`src/rtl/byte_op_if.sv`:
```
// Handshake and datapath bundle between byte_op_ctrl, its requester, the register file
// and the byte-manipulation unit.
interface byte_op_if #(
    parameter int RA_W = 3
);
    logic            req_valid;
    logic            req_ready;
    logic [2:0]      req_op;
    logic [RA_W-1:0] req_dst;
    logic [7:0]      req_byte;
    logic [RA_W-1:0] rf_rd_addr;
    logic [15:0]     rf_rd_data;
    logic [2:0]      bm_op;
    logic [7:0]      bm_byte;
    logic [15:0]     bm_dst_in;
    logic            bm_E;
    logic [15:0]     bm_dst_out;
    logic            rf_wr_en;
    logic [RA_W-1:0] rf_wr_addr;
    logic [15:0]     rf_wr_data;
    logic            done;
    logic            err;

    modport master (
        input  req_valid, req_op, req_dst, req_byte, rf_rd_data, bm_dst_out,
        output req_ready, rf_rd_addr, bm_op, bm_byte, bm_dst_in, bm_E,
               rf_wr_en, rf_wr_addr, rf_wr_data, done, err
    );

    modport slave (
        output req_valid, req_op, req_dst, req_byte, rf_rd_data, bm_dst_out,
        input  req_ready, rf_rd_addr, bm_op, bm_byte, bm_dst_in, bm_E,
               rf_wr_en, rf_wr_addr, rf_wr_data, done, err
    );
endinterface

```
`src/rtl/byte_op_ctrl.sv`:
```
// Sequencer for byte ops: read dst, strobe the byte-manipulation unit, write the result back.
// Optional BYTE_OP_CTRL_FWD_EN: reuse the last written value and skip the register read.
module byte_op_ctrl #(
    parameter int BM_LAT = 1,
    parameter int RA_W   = 3
) (
    input  logic        clk,
    input  logic        rst_n,
    byte_op_if.master   bus
);
    typedef enum logic [2:0] {IDLE, READ, EXEC, WAIT, WRITE} state_t;

    localparam logic [2:0] CNT_INIT = 3'(BM_LAT - 1);

    state_t          state;
    logic [2:0]      cnt;
    logic [2:0]      op_q;
    logic [RA_W-1:0] dst_q;
    logic [7:0]      byte_q;
    logic            req_ready_q;
    logic [RA_W-1:0] rd_addr_q;
    logic [2:0]      bm_op_q;
    logic [7:0]      bm_byte_q;
    logic [15:0]     bm_dst_in_q;
    logic            bm_e_q;
    logic            wr_en_q;
    logic [RA_W-1:0] wr_addr_q;
    logic [15:0]     wr_data_q;
    logic            done_q;
    logic            err_q;
`ifdef BYTE_OP_CTRL_FWD_EN
    logic            lw_valid;
    logic [RA_W-1:0] lw_addr;
    logic [15:0]     lw_data;
`endif

    always_ff @(posedge clk) begin
        if (!rst_n) begin
            state       <= IDLE;
            cnt         <= '0;
            op_q        <= '0;
            dst_q       <= '0;
            byte_q      <= '0;
            req_ready_q <= 1'b1;
            rd_addr_q   <= '0;
            bm_op_q     <= '0;
            bm_byte_q   <= '0;
            bm_dst_in_q <= '0;
            bm_e_q      <= 1'b0;
            wr_en_q     <= 1'b0;
            wr_addr_q   <= '0;
            wr_data_q   <= '0;
            done_q      <= 1'b0;
            err_q       <= 1'b0;
`ifdef BYTE_OP_CTRL_FWD_EN
            lw_valid    <= 1'b0;
            lw_addr     <= '0;
            lw_data     <= '0;
`endif
        end else begin
            bm_e_q  <= 1'b0;
            wr_en_q <= 1'b0;
            done_q  <= 1'b0;
            err_q   <= 1'b0;
            case (state)
                IDLE: begin
                    if (bus.req_valid && req_ready_q) begin
                        op_q   <= bus.req_op;
                        dst_q  <= bus.req_dst;
                        byte_q <= bus.req_byte;
                        if (bus.req_op > 3'd4) begin
                            err_q <= 1'b1;
                        end else begin
                            req_ready_q <= 1'b0;
`ifdef BYTE_OP_CTRL_FWD_EN
                            // dst was just written: its value is already held here
                            if (lw_valid && lw_addr == bus.req_dst) begin
                                bm_op_q     <= bus.req_op;
                                bm_byte_q   <= bus.req_byte;
                                bm_dst_in_q <= lw_data;
                                bm_e_q      <= 1'b1;
                                state       <= EXEC;
                            end else
`endif
                            begin
                                rd_addr_q <= bus.req_dst;
                                state     <= READ;
                            end
                        end
                    end
                end
                READ: begin
                    bm_op_q     <= op_q;
                    bm_byte_q   <= byte_q;
                    bm_dst_in_q <= bus.rf_rd_data;
                    bm_e_q      <= 1'b1;
                    state       <= EXEC;
                end
                EXEC: begin
                    cnt   <= CNT_INIT;
                    state <= WAIT;
                end
                WAIT: begin
                    if (cnt == 3'd0) begin
                        wr_en_q   <= 1'b1;
                        wr_addr_q <= dst_q;
                        wr_data_q <= bus.bm_dst_out;
                        done_q    <= 1'b1;
                        state     <= WRITE;
                    end else begin
                        cnt <= cnt - 3'd1;
                    end
                end
                WRITE: begin
                    req_ready_q <= 1'b1;
                    state       <= IDLE;
`ifdef BYTE_OP_CTRL_FWD_EN
                    lw_valid    <= 1'b1;
                    lw_addr     <= wr_addr_q;
                    lw_data     <= wr_data_q;
`endif
                end
                default: state <= IDLE;
            endcase
        end
    end

    assign bus.req_ready  = req_ready_q;
    assign bus.rf_rd_addr = rd_addr_q;
    assign bus.bm_op      = bm_op_q;
    assign bus.bm_byte    = bm_byte_q;
    assign bus.bm_dst_in  = bm_dst_in_q;
    assign bus.bm_E       = bm_e_q;
    assign bus.rf_wr_addr = wr_addr_q;
    assign bus.rf_wr_data = wr_data_q;
    assign bus.err        = err_q;
    // Reset arriving in the WRITE cycle must still suppress the register-file write.
    assign bus.rf_wr_en   = wr_en_q & rst_n;
    assign bus.done       = done_q & rst_n;
endmodule

```
`src/flat_wrapper.sv`:
```
// flat-port wrapper written by rule: the top's interface ports become plain ports
module byte_op_ctrl_flat 
#(
    parameter int BM_LAT = 1,
    parameter int RA_W   = 3
)
  (clk, rst_n, bus_req_valid, bus_req_op, bus_req_dst, bus_req_byte, bus_rf_rd_data, bus_bm_dst_out, bus_req_ready, bus_rf_rd_addr, bus_bm_op, bus_bm_byte, bus_bm_dst_in, bus_bm_E, bus_rf_wr_en, bus_rf_wr_addr, bus_rf_wr_data, bus_done, bus_err);
  byte_op_if #(.RA_W(RA_W)) bus_i ();
  input  logic clk;
  input  logic rst_n;
  input wire logic [$bits(bus_i.req_valid)-1:0] bus_req_valid;
  input wire logic [$bits(bus_i.req_op)-1:0] bus_req_op;
  input wire logic [$bits(bus_i.req_dst)-1:0] bus_req_dst;
  input wire logic [$bits(bus_i.req_byte)-1:0] bus_req_byte;
  input wire logic [$bits(bus_i.rf_rd_data)-1:0] bus_rf_rd_data;
  input wire logic [$bits(bus_i.bm_dst_out)-1:0] bus_bm_dst_out;
  output wire logic [$bits(bus_i.req_ready)-1:0] bus_req_ready;
  output wire logic [$bits(bus_i.rf_rd_addr)-1:0] bus_rf_rd_addr;
  output wire logic [$bits(bus_i.bm_op)-1:0] bus_bm_op;
  output wire logic [$bits(bus_i.bm_byte)-1:0] bus_bm_byte;
  output wire logic [$bits(bus_i.bm_dst_in)-1:0] bus_bm_dst_in;
  output wire logic [$bits(bus_i.bm_E)-1:0] bus_bm_E;
  output wire logic [$bits(bus_i.rf_wr_en)-1:0] bus_rf_wr_en;
  output wire logic [$bits(bus_i.rf_wr_addr)-1:0] bus_rf_wr_addr;
  output wire logic [$bits(bus_i.rf_wr_data)-1:0] bus_rf_wr_data;
  output wire logic [$bits(bus_i.done)-1:0] bus_done;
  output wire logic [$bits(bus_i.err)-1:0] bus_err;
  assign bus_i.req_valid = bus_req_valid;
  assign bus_i.req_op = bus_req_op;
  assign bus_i.req_dst = bus_req_dst;
  assign bus_i.req_byte = bus_req_byte;
  assign bus_i.rf_rd_data = bus_rf_rd_data;
  assign bus_i.bm_dst_out = bus_bm_dst_out;
  assign bus_req_ready = bus_i.req_ready;
  assign bus_rf_rd_addr = bus_i.rf_rd_addr;
  assign bus_bm_op = bus_i.bm_op;
  assign bus_bm_byte = bus_i.bm_byte;
  assign bus_bm_dst_in = bus_i.bm_dst_in;
  assign bus_bm_E = bus_i.bm_E;
  assign bus_rf_wr_en = bus_i.rf_wr_en;
  assign bus_rf_wr_addr = bus_i.rf_wr_addr;
  assign bus_rf_wr_data = bus_i.rf_wr_data;
  assign bus_done = bus_i.done;
  assign bus_err = bus_i.err;
  byte_op_ctrl #(.BM_LAT(BM_LAT), .RA_W(RA_W)) u_core (.clk(clk), .rst_n(rst_n), .bus(bus_i));
endmodule
```
`config.mk`:
```
export PLATFORM = ihp-sg13g2
export DESIGN_NAME = byte_op_ctrl_flat
export DESIGN_NICKNAME = d
export VERILOG_FILES = /design/src/rtl/byte_op_if.sv /design/src/rtl/byte_op_ctrl.sv /design/src/flat_wrapper.sv
export SDC_FILE = /design/constraint.sdc
export NUM_CORES = 1
export LEC_CHECK = 0
export BUFFER_PORTS_ARGS = -buffer_cell sg13g2_buf_2
export CORE_MARGIN = 25
export CORE_UTILIZATION = 30
export DETAILED_ROUTE_END_ITERATION = 8
export PLACE_DENSITY = 0.62
export RECOVER_POWER = 50
export SYNTH_ARGS = -nofsm -noshare
export SYNTH_HDL_FRONTEND = slang
export SYNTH_SLANG_ARGS = --single-unit
```
`constraint.sdc`:
```
create_clock -name clk -period 1.5 [get_ports clk]
set_input_delay 0.225 -clock clk [delete_from_list [all_inputs] [get_ports clk]]
set_output_delay 0.225 -clock clk [all_outputs]
set_load 0.02 [all_outputs]
```
==> results.md <==
* Pre-CTS WS at 246 ps
* Initial cell density of the core at 30.6%
* Final GP Congestion at 0.526
* Io pins at 103
* Global route overflow at 0
* CP Max Fanout at 8
* Cts bufs inserted at 17
* Xor/xnor share of the synthesized area at 0%
* Drt pass-1 iters at 4
* Post-synthesis simple-gate area fraction at 20.0%
* Share of cells above drive strength 1 at 13.3%
* Wire per inst at 22.9 µm
* Tmin final at 1220 ps
* Clock latency at the later pin of the worst-skew pair at 340 ps
* Die Ht at 188 µm
* Final hold vios at 0
* Clk root buf: buf_4
* Syn_area_per_cell at 18.7 µm²
* H-tree depth at 4
* TritonCTS clock tree: built
* DP Wirelength at 9570 µm
* Utilization after layout at 40.9%
* Cell variety after synth at 20
* Maxcap violations at 0
* Number of synthesized register bits at 73
* First-pass GRT wire length at 18400 µm
* Layout area overhead at 33.8%
* Leakage at 718 nW
* Worst VDD drop at 4.35 mV
* Commonest non-fill, non-tap cell in the layout: buf_1
* Final nets at 563
* Most frequent cells in the layout: buf_1, dfrbpq_1, tiehi
* Largest net degree at the start of global routing at 17
* Post-synthesis compound-gate area fraction at 8.32%
* Dominant combinational cell family by area after synthesis: simple AND/OR/NAND/NOR gates
* PortBufs at 102
* Final setup fails at 0
* Setup TNS at 0 ps
* Well Taps at 0
* Hold Path Class: in2reg
* Final max-slew violation count at 0
* Peak Freq at 818 MHz
* Total Wirelength at 11900 µm
* Rows at 36
* CTS-repair resized insts at 0
* Status: finished, violations left
* Clock Path Buffers at 2
* Worst slew pin tran at 247 ps
* CP Cell Sequence: nor2b_1, nand4_1, buf_2, mux2_1, and2_1
* Power per cell area at 584 mW/mm²
* DR vias at 2437
* Failing checks: fanout limit
* DRC at 0
* Core Area at 0.0187 mm²
* Ant. Diodes at 0
* Syn. warnings at 1
* Worst-path clk slew at 30 ps
* Worst EP required at 1720 ps
* Slew headroom at 90.2%
* DRT iter0 DRCs at 99
* Type of origin of the critical path: flip-flop
* CP max stage cell: dfrbpq_1
* CP Capture Type: flip-flop
* Detail Route Antenna Nets at 0
* CP peak stage delay at 250 ps
* DIE AREA at 0.0355 mm²
* Die width at 188 µm
* Critical Path AT at 1440 ps
* Sequential area share after synthesis at 62.3%
* Skew final at 7.77 ps
* Placed cells at 491
* Syn Inst Count at 306
* Mux cell area share after synthesis at 6.01%
* Critical path type: reg2reg
* WP buf/inv at 1
* Synth Cell Area at 0.00574 mm²
* CTS Sinks at 73
* Gr usage total at 4.70%
* Initial antenna violation count at 0
* Cell family with the largest share of critical-path delay: simple AND/OR/NAND/NOR gates
* Slack of the critical path at 278 ps
* Non-filler cells, final at 519
* Max-fanout violation count at 1
* Vias in the first global route at 2691
* Vias/cell at 4.70
* Final period utilization at 81.5%
* Unrepaired setup endpoints after global routing: no
[flip-flops by register name (all words and copies together) (netlist names), 8 cells and up]
| register | count |
|---|---|
| u_core.byte_q | 8 |
| u_core.bus.bm_dst_in | 16 |
| u_core.bus.bm_byte | 8 |
| u_core.bus.rf_wr_data | 16 |
[Yosys cell counts, drive strengths merged]
master | instances | area [µm²]
o21ai | 2 | 18.1
nor2b | 2 | 18.1
nor3 | 1 | 9.07
and2 | 23 | 209
nand4 | 3 | 32.7
nand2b | 42 | 381
nor4 | 1 | 10.9
mux2 | 19 | 345
tiehi | 1 | 7.26
nand3b | 2 | 25.4
a21oi | 48 | 435
nand3 | 5 | 45.4
nand2 | 49 | 356
dfrbpq | 73 | 3580
buf | 20 | 160
inv | 5 | 27.2
a21o | 1 | 12.7
nor2 | 8 | 58.1
a22oi | 1 | 10.8
[metrics by stage]
stage               hold WS (ps)  area, µm²  total power [mW]
CTS                         33.3       7710              4.55
finish                      52.0       7670              4.48
global placement             275       7280              3.15
floorplan                    259       6260              3.01
global route               0.668       7670              4.67
detailed placement           284       7280              3.16
[power breakdown]
part | switching, mW | internal [mW]
sequential | 0.0297 | 2.74
clock | 0.544 | 0.818
combinational | 0.184 | 0.167
total | 0.758 | 3.73
[final timing paths]
kind / start / end / slack, ps / cells after the start
worst min register to register: u_core.cnt[2] / u_core.cnt[2] / 290 / 2
worst max-delay path: u_core.state[0] / u_core.bus.rf_wr_data[13] / 280 / 5
worst max register to register: u_core.state[0] / u_core.bus.rf_wr_data[13] / 280 / 5
worst min-delay path: bus_req_byte[4] / u_core.byte_q[4] / 50 / 3
[worst reg2reg max path: cells and delay by family, from the launching register on]
kind	cells	stage delay [ps]
multiplexers	1	160
buffers and inverters	1	210
AND/OR/NAND/NOR	3	480
flip-flops	1	250
[repair_timing]
action | 4_1_cts | 5_1_grt
endpoints found under the hold margin | 0 | 4
setup buffers | 0 | 0
hold buffers | 0 | 4
[area by class of cell]
| type | instances | area, µm² |
|---|---|---|
| tie | 73 | 530 |
| multi-input combinational | 207 | 1970 |
| inverter | 5 | 27.2 |
| clock buffer | 17 | 392 |
| clock inverter | 7 | 38.1 |
| fill | 1212 | 11100 |
| timing repair buffer | 137 | 1140 |
| sequential | 73 | 3580 |
[kinds of logic after synthesis]
family                 count (synthesis)
AND/OR/NAND/NOR                      136
multiplexers                          19
buffers and inverters                 25
other                                  1
flip-flops                            73
AO/OA/AOI/OAI                         52
[per-layer routing]
metal / global-route usage, % / wire length [µm] / part of all wire [%] / vias to the layer above
Metal1: - / - / - / 1417
Metal2: 12.2 / 6810 / 57 / 1020
Metal3: 7.17 / 5070 / 43 / 0
Metal4: 0 / 0 / 0 / 0
Metal5: 0 / 0 / 0 / -
No activity file was read; power rests on OpenSTA's default activity.
